### src/rtl/cmos_frame_capture_ctrl_if.sv
// Camera byte stream, capture control, packed-word write port and status of the
// CMOS frame capture controller, bundled for connection between producer and block.
`timescale 1ns/1ps
interface cmos_frame_capture_ctrl_if;
    logic        cmos_frame_vsync;
    logic        cmos_frame_href;
    logic        cmos_frame_clken;
    logic [7:0]  cmos_frame_data;
    logic        cap_start;
    logic        cap_cont;
    logic        cap_stop;
    logic        wr_full;
    logic        wr_en;
    logic [15:0] wr_data;
    logic        buf_sel;
    logic        busy;
    logic        frame_done;
    logic        ovf_err;
    logic        size_err;
    logic [7:0]  frame_cnt;

    modport master (
        output cmos_frame_vsync, cmos_frame_href, cmos_frame_clken, cmos_frame_data,
        output cap_start, cap_cont, cap_stop, wr_full,
        input  wr_en, wr_data, buf_sel, busy, frame_done, ovf_err, size_err, frame_cnt
    );

    modport slave (
        input  cmos_frame_vsync, cmos_frame_href, cmos_frame_clken, cmos_frame_data,
        input  cap_start, cap_cont, cap_stop, wr_full,
        output wr_en, wr_data, buf_sel, busy, frame_done, ovf_err, size_err, frame_cnt
    );
endinterface

### src/rtl/cmos_frame_capture_ctrl.sv
// Captures whole CMOS frames, packs byte pairs into 16-bit words for a write FIFO,
// supports single-shot and continuous ping-pong capture with sticky error flags.
`timescale 1ns/1ps
module cmos_frame_capture_ctrl #(
    parameter int IMG_H = 640,
    parameter int IMG_V = 480
) (
    input logic                      cmos_pclk,
    input logic                      rst,
    cmos_frame_capture_ctrl_if.slave bus
);
    typedef enum logic [1:0] {IDLE, WAIT_SOF, CAPTURE} state_t;

    localparam logic [11:0] LINE_BYTES  = 12'(2 * IMG_H);
    localparam logic [9:0]  FRAME_LINES = 10'(IMG_V);

    state_t      state_q, state_d;
    logic        mode_q, mode_d;
    logic        stop_q, stop_d;
    logic        vs_prev_q, hr_prev_q;
    logic        phase_q, phase_d;
    logic [7:0]  hi_q, hi_d;
    logic [11:0] byte_cnt_q, byte_cnt_d;
    logic [9:0]  line_cnt_q, line_cnt_d;
    logic        wr_en_q, wr_en_d;
    logic [15:0] wr_data_q, wr_data_d;
    logic        buf_sel_q, buf_sel_d;
    logic        ovf_q, ovf_d;
    logic        size_q, size_d;
    logic [7:0]  frame_cnt_q, frame_cnt_d;
    logic        fdone;

    function automatic logic [11:0] sat_inc12(input logic [11:0] v);
        return (v == 12'hFFF) ? v : v + 12'd1;
    endfunction

    function automatic logic [9:0] sat_inc10(input logic [9:0] v);
        return (v == 10'h3FF) ? v : v + 10'd1;
    endfunction

    wire vs_rise  = !vs_prev_q &&  bus.cmos_frame_vsync;
    wire vs_fall  =  vs_prev_q && !bus.cmos_frame_vsync;
    wire hr_rise  = !hr_prev_q &&  bus.cmos_frame_href;
    wire hr_fall  =  hr_prev_q && !bus.cmos_frame_href;
    wire byte_vld =  bus.cmos_frame_href && bus.cmos_frame_clken;

    always_comb begin
        state_d     = state_q;
        mode_d      = mode_q;
        stop_d      = stop_q;
        phase_d     = phase_q;
        hi_d        = hi_q;
        byte_cnt_d  = byte_cnt_q;
        line_cnt_d  = line_cnt_q;
        wr_en_d     = 1'b0;
        wr_data_d   = wr_data_q;
        buf_sel_d   = buf_sel_q;
        ovf_d       = ovf_q;
        size_d      = size_q;
        frame_cnt_d = frame_cnt_q;
        fdone       = 1'b0;

        if (hr_rise) byte_cnt_d = '0;

        case (state_q)
            IDLE: begin
                if (bus.cap_start) begin
                    state_d = WAIT_SOF;
                    mode_d  = bus.cap_cont;
                    ovf_d   = 1'b0;
                    size_d  = 1'b0;
                    stop_d  = 1'b0;
                end
            end
            WAIT_SOF: begin
                if (bus.cap_stop) begin
                    state_d = IDLE;
                    stop_d  = 1'b0;
                end else if (vs_rise) begin
                    state_d    = CAPTURE;
                    line_cnt_d = '0;
                    phase_d    = 1'b0;
                end
            end
            CAPTURE: begin
                if (byte_vld) begin
                    byte_cnt_d = sat_inc12(byte_cnt_d);
                    if (!phase_q) begin
                        hi_d    = bus.cmos_frame_data;
                        phase_d = 1'b1;
                    end else begin
                        phase_d = 1'b0;
                        // A word meeting a full FIFO is lost, not retried
                        if (bus.wr_full) begin
                            ovf_d = 1'b1;
                        end else begin
                            wr_en_d   = 1'b1;
                            wr_data_d = {hi_q, bus.cmos_frame_data};
                        end
                    end
                end
                if (hr_fall) begin
                    if (byte_cnt_q != LINE_BYTES) size_d = 1'b1;
                    phase_d    = 1'b0;
                    line_cnt_d = sat_inc10(line_cnt_q);
                end
                if (bus.cap_stop) stop_d = 1'b1;
                if (vs_fall) begin
                    fdone       = 1'b1;
                    frame_cnt_d = frame_cnt_q + 8'd1;
                    wr_en_d     = 1'b0;
                    if (line_cnt_d != FRAME_LINES) size_d = 1'b1;
                    if (mode_q && !stop_d) begin
                        state_d   = WAIT_SOF;
                        buf_sel_d = ~buf_sel_q;
                    end else begin
                        state_d = IDLE;
                        stop_d  = 1'b0;
                    end
                end
            end
            default: state_d = IDLE;
        endcase
    end

    always_ff @(posedge cmos_pclk or posedge rst) begin
        if (rst) begin
            state_q     <= IDLE;
            mode_q      <= 1'b0;
            stop_q      <= 1'b0;
            vs_prev_q   <= 1'b0;
            hr_prev_q   <= 1'b0;
            phase_q     <= 1'b0;
            hi_q        <= '0;
            byte_cnt_q  <= '0;
            line_cnt_q  <= '0;
            wr_en_q     <= 1'b0;
            wr_data_q   <= '0;
            buf_sel_q   <= 1'b0;
            ovf_q       <= 1'b0;
            size_q      <= 1'b0;
            frame_cnt_q <= '0;
        end else begin
            state_q     <= state_d;
            mode_q      <= mode_d;
            stop_q      <= stop_d;
            vs_prev_q   <= bus.cmos_frame_vsync;
            hr_prev_q   <= bus.cmos_frame_href;
            phase_q     <= phase_d;
            hi_q        <= hi_d;
            byte_cnt_q  <= byte_cnt_d;
            line_cnt_q  <= line_cnt_d;
            wr_en_q     <= wr_en_d;
            wr_data_q   <= wr_data_d;
            buf_sel_q   <= buf_sel_d;
            ovf_q       <= ovf_d;
            size_q      <= size_d;
            frame_cnt_q <= frame_cnt_d;
        end
    end

    assign bus.wr_en      = wr_en_q;
    assign bus.wr_data    = wr_data_q;
    assign bus.buf_sel    = buf_sel_q;
    assign bus.busy       = (state_q != IDLE);
    assign bus.frame_done = fdone;
    assign bus.ovf_err    = ovf_q;
    assign bus.size_err   = size_q;
    assign bus.frame_cnt  = frame_cnt_q;
endmodule

### src/flat_wrapper.sv
// flat-port wrapper written by rule: the top's interface ports become plain ports
module cmos_frame_capture_ctrl_flat 
#(
    parameter int IMG_H = 640,
    parameter int IMG_V = 480
)
  (cmos_pclk, rst, bus_cmos_frame_vsync, bus_cmos_frame_href, bus_cmos_frame_clken, bus_cmos_frame_data, bus_cap_start, bus_cap_cont, bus_cap_stop, bus_wr_full, bus_wr_en, bus_wr_data, bus_buf_sel, bus_busy, bus_frame_done, bus_ovf_err, bus_size_err, bus_frame_cnt);
  cmos_frame_capture_ctrl_if bus_i ();
  input logic cmos_pclk;
  input logic rst;
  input wire logic [$bits(bus_i.cmos_frame_vsync)-1:0] bus_cmos_frame_vsync;
  input wire logic [$bits(bus_i.cmos_frame_href)-1:0] bus_cmos_frame_href;
  input wire logic [$bits(bus_i.cmos_frame_clken)-1:0] bus_cmos_frame_clken;
  input wire logic [$bits(bus_i.cmos_frame_data)-1:0] bus_cmos_frame_data;
  input wire logic [$bits(bus_i.cap_start)-1:0] bus_cap_start;
  input wire logic [$bits(bus_i.cap_cont)-1:0] bus_cap_cont;
  input wire logic [$bits(bus_i.cap_stop)-1:0] bus_cap_stop;
  input wire logic [$bits(bus_i.wr_full)-1:0] bus_wr_full;
  output wire logic [$bits(bus_i.wr_en)-1:0] bus_wr_en;
  output wire logic [$bits(bus_i.wr_data)-1:0] bus_wr_data;
  output wire logic [$bits(bus_i.buf_sel)-1:0] bus_buf_sel;
  output wire logic [$bits(bus_i.busy)-1:0] bus_busy;
  output wire logic [$bits(bus_i.frame_done)-1:0] bus_frame_done;
  output wire logic [$bits(bus_i.ovf_err)-1:0] bus_ovf_err;
  output wire logic [$bits(bus_i.size_err)-1:0] bus_size_err;
  output wire logic [$bits(bus_i.frame_cnt)-1:0] bus_frame_cnt;
  assign bus_i.cmos_frame_vsync = bus_cmos_frame_vsync;
  assign bus_i.cmos_frame_href = bus_cmos_frame_href;
  assign bus_i.cmos_frame_clken = bus_cmos_frame_clken;
  assign bus_i.cmos_frame_data = bus_cmos_frame_data;
  assign bus_i.cap_start = bus_cap_start;
  assign bus_i.cap_cont = bus_cap_cont;
  assign bus_i.cap_stop = bus_cap_stop;
  assign bus_i.wr_full = bus_wr_full;
  assign bus_wr_en = bus_i.wr_en;
  assign bus_wr_data = bus_i.wr_data;
  assign bus_buf_sel = bus_i.buf_sel;
  assign bus_busy = bus_i.busy;
  assign bus_frame_done = bus_i.frame_done;
  assign bus_ovf_err = bus_i.ovf_err;
  assign bus_size_err = bus_i.size_err;
  assign bus_frame_cnt = bus_i.frame_cnt;
  cmos_frame_capture_ctrl #(.IMG_H(IMG_H), .IMG_V(IMG_V)) u_core (.cmos_pclk(cmos_pclk), .rst(rst), .bus(bus_i));
endmodule
### config.mk
export PLATFORM = asap7
export DESIGN_NAME = cmos_frame_capture_ctrl_flat
export DESIGN_NICKNAME = d
export VERILOG_FILES = /design/src/rtl/cmos_frame_capture_ctrl_if.sv /design/src/rtl/cmos_frame_capture_ctrl.sv /design/src/flat_wrapper.sv
export SDC_FILE = /design/constraint.sdc
export NUM_CORES = 1
export LEC_CHECK = 0
export BUFFER_PORTS_ARGS = -buffer_cell BUFx2_ASAP7_75t_R
export CAP_MARGIN = 10
export CORE_MARGIN = 1.2
export CORE_UTILIZATION = 53
export CORNER = WC
export DETAILED_ROUTE_END_ITERATION = 16
export PLACE_DENSITY_LB_ADDON = 0.25
export SLEW_MARGIN = 0
export SYNTH_ARGS = -nofsm -noshare
export SYNTH_HDL_FRONTEND = slang
export SYNTH_SLANG_ARGS = --single-unit
### constraint.sdc
# times in ps, capacitances in fF
create_clock -name cmos_pclk -period 475 [get_ports cmos_pclk]
set_input_delay 71.25 -clock cmos_pclk [delete_from_list [all_inputs] [get_ports cmos_pclk]]
set_output_delay 71.25 -clock cmos_pclk [all_outputs]
set_load 0.5 [all_outputs]
==> Word level (Yosys, flattened, before mapping) <==
Cells that the tools add are included.
{ "word_totals": {"ff_bits": 65, "out_inout_bits": 30, "wordCells": 109} }
{ "classes": {"eq_ne": 16, "bitwise_logic": 3, "addsub": 3, "mux": 45, "n_reduce_logical": 27} }
{ "ops": {"columns": ["op", "n"], "rows": [
  ["$mux 10", 5],
  ["$mux 12", 4],
  ["$mux 1", 26],
  ["$pmux 10 s2", 1],
  ["$reduce_and 3->1", 5],
  ["$add 12x1->12 const B", 1],
  ["$eq 12x12->1 const B", 1],
  ["$ne 12x11->1 const B", 1],
  ["$add 10x1->10 const B", 1],
  ["$eq 10x10->1 const B", 1],
  ["$ne 10x9->1 const B", 1],
  ["$add 8x1->8 const B", 1],
  ["$mux 2", 4],
  ["$ne 2x1->1 const B", 4],
  ["$ne 2x2->1 const B", 4],
  ["$reduce_and 4->1", 2],
  ["$logic_and 1x1->1", 6],
  ["$pmux 1 s2", 3],
  ["$pmux 2 s3", 1],
  ["$reduce_and 2->1", 3],
  ["$reduce_bool 2->1", 3],
  ["$logic_not 1->1", 5],
  ["$reduce_and 5->1", 1],
  ["$ne 3x1->1 const B", 1],
  ["7 further kinds", 9]
]} }

==> Logic depth before layout (Yosys ltp) <==
Gate-level depths: netlist of run 1.
{ "depth": {"depth_word": 8, "mapped_depth": 8} }

==> Worst setup path before layout of run 1 <==
OpenSTA, ideal clock, no wires.
{ "synth_timing": {"path_type": "reg2reg", "startpoint": "reg u_core.hr_prev_q", "endpoint": "reg u_core.byte_cnt_q[10]", "t_required_ps": 440.8, "t_arrival_ps": 481.0, "synth_period_minus_slack_ps": 515.2, "path_buffers": 0, "stages_incl_launch_ff": 7, "setup_slack_ps": -40.2, "setup_time_ps": 34.2, "path_cell_list": "DFFASRHQNx1 > AO21x1 > OR5x1 > OR4x1 > OR4x1 > OR3x1 > XOR2x2"} }
{ "synth_between": {"elab_chain_len": 7, "elab_cells_between_ends": 8, "classes_between": "add/sub: 1; eq/ne: 1; mux: 4; reduce/logical: 2"} }
{ "synth_lines": {"columns": ["element", "line_no", "rtl"], "rows": [
  ["from (decl)", "cmos_frame_capture_ctrl.sv:20", "logic vs_prev_q, hr_prev_q;"],
  ["from (signal assigned)", "cmos_frame_capture_ctrl.sv:148", "hr_prev_q <= bus.cmos_frame_href;"],
  ["$logic_not 1->1 (*)", "cmos_frame_capture_ctrl.sv:43", "wire hr_rise = !hr_prev_q && bus.cmos_frame_href;"],
  ["$logic_and 1x1->1 (*)", "cmos_frame_capture_ctrl.sv:43", null],
  ["$mux 12 (*)", "cmos_frame_capture_ctrl.sv:63", "if (hr_rise) byte_cnt_d = '0;"],
  ["$add 12x1->12 or $eq 12x12->1 (tied branches)", "cmos_frame_capture_ctrl.sv:34", "return (v == 12'hFFF) ? v : v + 12'd1;"],
  ["$mux 12", "cmos_frame_capture_ctrl.sv:34", null],
  ["$mux 12", "cmos_frame_capture_ctrl.sv:86", "if (byte_vld) begin"],
  ["$mux 12 (*)", "cmos_frame_capture_ctrl.sv:65", "case (state_q)"],
  ["named net u_core.byte_cnt_d[10]", "cmos_frame_capture_ctrl.sv:23", "logic [11:0] byte_cnt_q, byte_cnt_d;"],
  ["to (signal assigned)", "cmos_frame_capture_ctrl.sv:151", "byte_cnt_q <= byte_cnt_d;"],
  ["to (decl)", "cmos_frame_capture_ctrl.sv:23", null]
]} }
Mark *: on every way through the listed nets, which the timed path passes. The rest lies on a longest branch.
A chain may end at the register's enable or synchronous reset.

==> Worst setup path after layout of run 1 <==
{ "layout_timing": {"startpoint": "reg u_core.byte_cnt_q[4]", "endpoint": "reg u_core.byte_cnt_q[10]"} }
{ "layout_between": {"elab_chain_len": 5, "elab_cells_between_ends": 6, "classes_between": "add/sub: 1; eq/ne: 1; mux: 4"} }
{ "layout_lines": {"columns": ["element", "line_no"], "rows": [
  ["$mux 12 (*)", "cmos_frame_capture_ctrl.sv:63"],
  ["$add 12x1->12 or $eq 12x12->1 (tied branches)", "cmos_frame_capture_ctrl.sv:34"],
  ["$mux 12 (*)", "cmos_frame_capture_ctrl.sv:34"],
  ["$mux 12 (*)", "cmos_frame_capture_ctrl.sv:86"],
  ["$mux 12 (*)", "cmos_frame_capture_ctrl.sv:65"],
  ["named net u_core.byte_cnt_d[10]", "cmos_frame_capture_ctrl.sv:23"]
]} }
Marked as above.

==> results.yml, run 1 <==
setup_path:
  rrSetupSlack_ps: -14
  crit_family: "simple AND/OR/NAND/NOR gates"
  endpoint_kind: "flop"
  worstPathCellList: "AO21x1 -> OR5x1 -> OR4x1 -> OR4x1 -> OR3x1 -> XOR2x2"
  critPathMaxFanout: 4
  cp.arrival_ps: 558
  critPathKind: "flop to flop"
  r2r_start: "u_core.byte_cnt_q[4]"
  required_ps: 544
  rr_endpoint: "u_core.byte_cnt_q[10]"
  cp_common_cell: "OR4x1"
  max_stage_delay_ps: 106
  r2r_cells: 6
  cp-start-kind: "flop"
  crit_buf_inv: 0
  cp_slowest_cell: "DFFASRHQNx1"
pwr:
  power_frac_seq: 0.423
  clock_power_share: 0.181
  p_per_area_nw_per_um2: 6348
  combPwrFrac: 0.396
  p_sw_frac: 0.3655
  peakVddDrop_mv: 1.966
  p_sw_mw: 0.1446
  p_int_mw: 0.2504
  p_leak_nw: 639.5
sta:
  skew_ps: 10.04
  setup_ws_ps: -13.54
  finalSetupViolCount: 2
  final-hold-violation-count: 0
  worst_pin_slew_ps: 140.1
  rsz0062_at_grt: "yes"
  fmax_ghz: 2.047
  fin_crit_ps: 488.5
  relSlewSlack: 0.5623
  min_period_over_period: 1.029
  hold_slack_ps: 12.69
  report.final.slew_viol_count: 0
synth:
  ys_top_cells_by_area: "DFFASRHQNx1 50%, OA21x2 7.1%, NAND2x1 4.8%"
  avgSynthCellArea_sq_um: 0.1464
  synth.most_common_cell: "DFFASRHQNx1"
  yosysTopAreaCell: "DFFASRHQNx1"
  synth-seq-cells: 65
  postSynth.asyncResetShare: 1.000
  ys.flop_type: "DFFASRHQNx1"
  ys_warn_count: 1
  ys_seq_area_frac: 0.5039
  yosysTopAreaCellShare: 0.5039
  ys_types: 32
  ys_top_cells_by_count: "65 x DFFASRHQNx1, 51 x INVx1, 34 x OA21x2"
  netlist_area_sq_um: 48.90
  postSynthCellCount: 334
floorplanning:
  dieArea_sq_um: 144.1
  initial_core_util: 0.5414
  die_width_um: 12.01
  die_y_um: 12.01
  core-area_sq_um: 90.32
  io_pins: 47
  row_count: 35
global_route:
  track_usage: 0.07935
  grt_first_pass_wirelength_um: 1546
  first_global_vias: 3384
  grt_max_degree: 37
  overflow: 0
layout:
  final_cells: 584
  nFillCells: 469
  drive_gt1_frac: 0.4047
  post-route-util: 0.6901
  syn2layout_area_growth_pct: 27.46
  stdcell_area_sq_um: 62.33
  nets: 526
  antenna_cells: 0
status:
  violations: "setup timing"
  outcome: "complete, but fails checks"
clocking:
  cts_buffers: 9
  htreeDepth: 3
  cts_root_buf: "BUFx2"
  clkTransAtPathRegs_ps: 54
  clock_path_buffers: 2
  clock_latency_ps: 96
  numClockSinks: 65
  tritoncts: "done"
detailed_routing:
  drt_iter0_markers: 63
  wl_um: 926
  wire_per_inst_um: 1.586
  avgViaCountPerCell: 6.221
  ant_nets: 0
  drc: 0
  vias: 3633
  firstDrtPassIters: 4
placement:
  finalWeightedCongestion: 0.5429
  place_area_sq_um: 59.22
  hpwl_um: 682.9
  pre_cts_ws_ps: -21.90
  place_inst: 543
  port_buffers: 46
worst_hold_path:
  min-delay-start: "bus_cmos_frame_href"
  hold_path_depth: 2
  hold_class: "input port to flop"
  min_to: "u_core.hr_prev_q"
run:
  drv_cap: 0
[repair_timing]
item / 4_1_cts / 5_1_grt
pin swaps: 4 / 5
setup buffers: 6 / 6
hold buffers: 8 / 5
setup endpoints to repair: 4 / 6
resized for setup: 1 / 1
hold endpoints to repair: 30 / 5
[worst max-delay path by stage]
| stage | startpoint | to | depth (start not counted) |
|---|---|---|---|
| 2_1_floorplan | u_core.hr_prev_q | u_core.byte_cnt_q[10] | 6 |
| 3_3_place_gp | u_core.byte_cnt_q[4] | u_core.byte_cnt_q[10] | 6 |
| 3_5_place_dp | u_core.byte_cnt_q[4] | u_core.byte_cnt_q[10] | 6 |
| 4_1_cts | u_core.byte_cnt_q[4] | u_core.byte_cnt_q[10] | 6 |
| 5_1_grt | u_core.byte_cnt_q[4] | u_core.byte_cnt_q[10] | 6 |
| 6_report | u_core.byte_cnt_q[4] | u_core.byte_cnt_q[10] | 6 |
[metrics by stage]
step	setup TNS, ps	total power, mW
CTS	-17.13	0.3945
global route	-54.71	0.4115
global placement	-11.56	0.3204
floorplan	-67.33	0.2835
detailed placement	-24.22	0.3228
finish	-15.18	0.3957
[cell type report]
class	instances	area (sq um)	area share
tie	65	2.843	0.04561
clock buffer	10	0.7290	0.01170
inverter	51	2.260	0.03626
tap	70	2.041	0.03275
clock inverter	6	0.5249	0.008421
timing repair buffer	116	8.748	0.1404
multi-input combinational	201	20.54	0.3296
sequential	65	24.64	0.3953
[sequential cells by signal, indices dropped and copies added, names as in the netlist]
| register | cells |
|---|---|
| u_core.stop_q | 1 |
| u_core.line_cnt_q | 10 |
| u_core.mode_q | 1 |
| u_core.phase_q | 1 |
| u_core.bus.frame_cnt | 8 |
| u_core.vs_prev_q | 1 |
| u_core.bus.wr_data | 16 |
| u_core.state_q | 2 |
| u_core.byte_cnt_q | 12 |
| u_core.bus.wr_en | 1 |
| u_core.bus.buf_sel | 1 |
| u_core.bus.size_err | 1 |
| u_core.hr_prev_q | 1 |
| u_core.bus.ovf_err | 1 |
| u_core.hi_q | 8 |
[power by group through the flow]
stage               clock network, mW  registers, mW  logic [mW]
finish                         0.0715          0.168       0.157
global route                   0.0766          0.169       0.166
CTS                            0.0723          0.168       0.154
detailed placement                  0          0.172       0.151
global placement                    0          0.171       0.149
floorplan                           0          0.170       0.114
[layer usage]
layer / GRT usage / wire [um]
M6: 0 / 0
M4: 0.02055 / 74
M5: 0.02230 / 30
M3: 0.1651 / 479
M2: 0.1788 / 342
M7: 0 / 0
[cells in the final DEF, fill, tap and decap left out, types with 2 or more instances in the layout]
cell type    instances
AO21x1              16
AOI21x1              3
INVx4                2
OR3x1               14
AND2x2              10
OAI21x1             16
INVx5                2
BUFx2              120
INVx3                3
OR4x2                3
BUFx3                2
XOR2x2               3
OR4x1               12
OR2x2               12
INVx1               50
OA211x2              2
NOR2x1              12
OA21x2              34
AND3x1               7
DFFASRHQNx1         65
AO32x1               5
TIEHIx1             65
AND4x1               4
XNOR2x2              9
OR5x1                5
NAND2x1             27
BUFx6f               3
[cell families (layout without fill, tap and decap cells)]
group	count (synthesis)	count (layout)	share of synthesized area
xor+xnor	12	12	0.03936
flops	65	65	0.5039
buf+inv	67	183	0.07513
other cells	1	65	0.0008945
simple gates	110	110	0.2105
compound gates	79	79	0.1702
Note: power is estimated with default switching activity, not from simulation.
==> run 2, diff against run 1 <==
CELL_PAD_IN_SITES_DETAIL_PLACEMENT = 1   (was default)
CELL_PAD_IN_SITES_GLOBAL_PLACEMENT = 1   (was default)
CORE_UTILIZATION = 51   (was 53)
clock period = 620 ps   (was 475 ps; I/O delays follow)
==> results.yml, run 2 (synthesis gave the netlist of run 1 again) <==
layout:
  syn2layout_area_growth_pct: 17.80
  mostFrequentLayoutCells: "65 x DFFASRHQNx1, 65 x TIEHIx1, 63 x BUFx2, 50 x INVx1, 34 x OA21x2"
  regArea_sq_um: 24.64
  multi_input_area_sq_um: 20.54
  antenna_cells: 0
  nFillCells: 712
  final_cells: 522
  largest_register_ffs: 16
  drive_gt1_frac: 0.3230
  nets: 464
detailed_routing:
  wl_m2_um: 361
  vias: 3373
  wire_per_inst_um: 1.789
  wl_m4_um: 61
  wl_um: 934
  drt_iter0_markers: 82
  ant_nets: 0
  firstDrtPassIters: 2
  highest_layer: "M5"
  wl_m3_um: 481
  drc: 0
  avgViaCountPerCell: 6.462
sta:
  worst_pin_slew_ps: 252.5
  finalSetupTns_ps: 0
  final-hold-violation-count: 0
  min_period_over_period: 0.8753
  setup_ws_ps: 77.33
  relSlewSlack: 0.2108
  report.final.slew_viol_count: 0
  skew_ps: 9.599
  fin_crit_ps: 542.7
  rsz0062_at_grt: "no"
  finalSetupViolCount: 0
  fmax_ghz: 1.843
global_route:
  first_global_vias: 3256
  grt_max_degree: 55
  grt_first_pass_wirelength_um: 1539
  track_usage: 0.07856
  overflow: 0
floorplanning:
  die_y_um: 12.19
  core-area_sq_um: 91.85
  dieArea_sq_um: 148.6
  io_pins: 47
  row_count: 35
  initial_core_util: 0.5324
  die_width_um: 12.19
setup_path:
  cp-start-kind: "flop"
  endpoint_kind: "flop"
  cp.arrival_ps: 610
  rrSetupSlack_ps: 77
  required_ps: 687
  critPathKind: "flop to flop"
  critPathMaxFanout: 4
worst_hold_path:
  hold_class: "input port to flop"
clocking:
  clkTransAtPathRegs_ps: 55
  clock_path_buffers: 2
  tritoncts: "done"
  cts_buffers: 9
  cts_root_buf: "BUFx2"
  cts_setup_buffers: 0
  htreeDepth: 3
  cts_resized: 0
  clock_latency_ps: 96
  ctsHoldBuffers: 1
  numClockSinks: 65
placement:
  pre_cts_ws_ps: 72.45
  place_inst: 505
  finalWeightedCongestion: 0.5094
  port_buffers: 46
  hpwl_um: 698.9
run:
  drv_cap: 0
pwr:
  p_per_area_nw_per_um2: 5110
  p_total_mw: 0.2944
  peakVddDrop_mv: 1.679
  p_leak_nw: 546.8
status:
  outcome: "complete, no violations"
-- run 2: stage by stage --
stage / cell area (sq um) / hold WS [ps] / utilization
after floorplan: 51.70 / 74.14 / -
after global placement: 56.19 / 87.20 / 0.6117
after detailed placement: 56.19 / 87.95 / 0.6117
after CTS: 57.61 / 15.04 / 0.6271
after global routing: 57.61 / 9.772 / 0.6271
final: 57.61 / 20.79 / 0.6271
-- run 2: final timing paths --
check / from / to / depth (start not counted)
max: u_core.byte_cnt_q[4] / u_core.byte_cnt_q[10] / 6
min: bus_cmos_frame_vsync / u_core.vs_prev_q / 2
max reg2reg: u_core.byte_cnt_q[4] / u_core.byte_cnt_q[10] / 6
min reg2reg: u_core.line_cnt_q[9] / u_core.line_cnt_q[9] / 1
max in group asynchronous: rst / u_core.bus.wr_data[12] / 3
min in group asynchronous: rst / u_core.bus.frame_cnt[5] / 2
-- run 2: final cells by class --
class,instances,area share
multi-input combinational,201,0.3566
timing repair buffer,54,0.06834
sequential,65,0.4277
clock inverter,6,0.008859
clock buffer,10,0.01443
tie,65,0.04935
inverter,51,0.03923
tap,70,0.03543
-- run 2: power by group --
group,switching (mW),internal [mW]
Sequential,0.0214,0.111
Clock,0.0369,0.0197
Combinational,0.0493,0.0552
-- run 2: per-layer routing --
| metal | track usage | vias up |
|---|---|---|
| M1 | - | 1271 |
| M2 | 0.1740 | 1908 |
| M3 | 0.1638 | 158 |
| M4 | 0.02076 | 36 |
| M5 | 0.02468 | 0 |
| M6 | 0 | 0 |
| M7 | 0 | - |
-- run 2: worst max-delay path, cell delays in order (launching register included) --
cell and delay, ps:
DFFASRHQNx1 108, AO21x1 47, OR5x1 87, OR4x1 80
OR4x1 82, OR3x1 58, XOR2x2 52
==> run 3, diff against run 2 <==
ABC_AREA = 1   (was default)
==> results.yml, run 3 <==
synth:
  synth_comb_area_leader: "simple AND/OR/NAND/NOR gates"
  ys_top_cells_by_count: "78 x INVx1, 65 x DFFASRHQNx1, 48 x NOR2x1"
  ys_top_cells_by_area: "DFFASRHQNx1 47%, NOR2x1 8.1%, INVx1 6.6%"
  synth-seq-cells: 65
  ys_warn_count: 1
  netlist_area_sq_um: 52.02
  postSynth.asyncResetShare: 1.000
  synth_xor_xnor_area_share: 0.04316
  synth-compound-area-share: 0.1457
  avgSynthCellArea_sq_um: 0.1362
  postSynthCellCount: 382
  ys.flop_type: "DFFASRHQNx1"
  synth_adder_area_share: 0
  ys_types: 32
  ys_seq_area_frac: 0.4737
  yosysTopAreaCell: "DFFASRHQNx1"
  synth.most_common_cell: "INVx1"
  yosys.area_share.simple: 0.2447
  yosysTopAreaCellShare: 0.4737
floorplanning:
  row_count: 36
  die_y_um: 12.50
  initial_core_util: 0.5328
  die_width_um: 12.50
  core-area_sq_um: 97.63
  dieArea_sq_um: 156.2
  io_pins: 47
sta:
  finalSetupViolCount: 0
  rsz0062_at_grt: "no"
  worst_pin_slew_ps: 249.2
  fmax_ghz: 1.927
  min_period_over_period: 0.8370
  fin_crit_ps: 518.9
  finalSetupTns_ps: 0
  skew_ps: 9.817
  hold_slack_ps: 17.76
  report.final.slew_viol_count: 0
  final-hold-violation-count: 0
  relSlewSlack: 0.2212
pwr:
  clock_power_share: 0.239
  peakVddDrop_mv: 2.036
  power_frac_seq: 0.465
  p_sw_mw: 0.09789
  p_per_area_nw_per_um2: 4356
  p_int_mw: 0.1676
  combPwrFrac: 0.296
  p_leak_nw: 608.5
  p_sw_frac: 0.3679
worst_hold_path:
  min-delay-start: "bus_cmos_frame_vsync"
  min_to: "u_core.vs_prev_q"
  hold_class: "input port to flop"
  hold_path_depth: 2
detailed_routing:
  vias: 3435
  firstDrtPassIters: 3
  wire_per_inst_um: 1.692
  drt_iter0_markers: 113
  wl_m3_um: 496
  avgViaCountPerCell: 6.016
  ant_nets: 0
  wl_um: 966
  wl_m2_um: 380
  wl_m4_um: 62
  drc: 0
setup_path:
  rrSetupSlack_ps: 111
  r2r_cells: 9
  cp_common_cell: "NOR2x2"
  cp-start-kind: "flop"
  cp_slowest_cell: "DFFASRHQNx1"
  cp.arrival_ps: 426
  max_stage_delay_ps: 140
  rr_endpoint: "u_core.bus.frame_cnt[7]"
  critPathMaxFanout: 8
  worstPathCellList: "INVx4 -> NOR2x2 -> INVx6 -> NOR2x2 -> BUFx2"
  required_ps: 527
  endpoint_kind: "output port"
  critPathKind: "flop to output port"
  r2r_start: "u_core.state_q[0]"
layout:
  largest_register_ffs: 16
  syn2layout_area_growth_pct: 17.41
  final_common_cell: "INVx1"
  mostFrequentLayoutCells: "77 x INVx1, 65 x DFFASRHQNx1, 65 x TIEHIx1, 59 x BUFx2, 48 x NOR2x1"
  nets: 511
  drive_gt1_frac: 0.2325
  antenna_cells: 0
run:
  drv_cap: 0
clocking:
  clkTransAtPathRegs_ps: 57
  ctsHoldBuffers: 2
  cts_resized: 0
  cts_root_buf: "BUFx2"
  clock_latency_ps: 96
  cts_buffers: 9
  cts_setup_buffers: 0
  numClockSinks: 65
  tritoncts: "done"
  clock_path_buffers: 2
  htreeDepth: 3
placement:
  port_buffers: 46
  finalWeightedCongestion: 0.5437
  hpwl_um: 757.9
global_route:
  first_global_vias: 3455
  grt_max_degree: 55
  overflow: 0
  grt_first_pass_wirelength_um: 1633
  track_usage: 0.08051
status:
  outcome: "complete, no violations"
run 3: cell count changes in the layout (fill, tap and decap cells not counted), moves of 9 or more:
cell,previous run,this run
XOR2x2,3,13
OA21x2,34,4
AND2x2,10,19
NOR2x1,12,48
OR4x1,12,1
AND3x1,7,17
AO21x1,16,34
OR2x2,12,1
INVx1,50,77
run 3: layer usage:
metal	GRT usage	up-vias	part of all wire
M1	-	1345	-
M2	0.1832	1924	0.39
M3	0.1685	135	0.51
M4	0.02164	31	0.064
M5	0.01827	0	0.028
M6	0	0	0
M7	0	-	0
run 3: cells by family (layout without fill, tap and decap cells):
kind of cell    count (synthesis)  after routing
compound gates                 72             72
xor+xnor                       14             14
buf+inv                        95            148
flops                          65             65
other cells                     1             65
simple gates                  135            135
run 3: worst max-delay path, delay by kind of cell, from the launching register on:
kind / cells / cell delay, ps
flops: 1 / 140
buf+inv: 3 / 107
simple gates: 2 / 79
run 3: power groups by stage:
stage                     Combinational, mW  Sequential [mW]  Clock (mW)
after global placement               0.0774            0.126           0
after floorplan                      0.0657            0.123           0
after CTS                            0.0795            0.124      0.0640
after global routing                 0.0845            0.126      0.0676
final                                0.0788            0.124      0.0635
after detailed placement             0.0789            0.127           0
run 3: how the worst max path moves through the flow:
stage                              end  slack, ps  cells past startpoint              start
3_3_place_gp            u_core.hi_q[3]        132                      8  u_core.state_q[0]
4_1_cts                 bus_frame_done         99                      5  u_core.state_q[0]
5_1_grt                 bus_frame_done         79                      5  u_core.state_q[0]
6_report                bus_frame_done        101                      5  u_core.state_q[0]
2_1_floorplan  u_core.bus.frame_cnt[7]        161                      9  u_core.state_q[0]
3_5_place_dp   u_core.bus.frame_cnt[7]        121                      9  u_core.state_q[0]
run 3: stage by stage:
stage          worst slack [ps]  power (mW)  utilization  instances  cell area, sq um
2_1_floorplan             160.5      0.1883            -        446             54.82
3_3_place_gp              132.0      0.2035       0.6087        553             59.43
3_5_place_dp              121.4      0.2055       0.6087        553             59.43
4_1_cts                   98.92      0.2674       0.6256        571             61.08
5_1_grt                   79.28      0.2779       0.6256        571             61.08
6_report                  101.1      0.2661       0.6256        571             61.08
run 3: final cells by class:
cell class / instances / area, sq um
flip-flops and latches: 65 / 24.64
clock inverters: 5 / 0.4374
multi-input cells: 221 / 22.56
clock buffers: 11 / 1.064
tie cells: 65 / 2.843
fillers: 772 / 36.55
inverters: 81 / 3.703
repair buffers: 51 / 3.732
well taps: 72 / 2.100
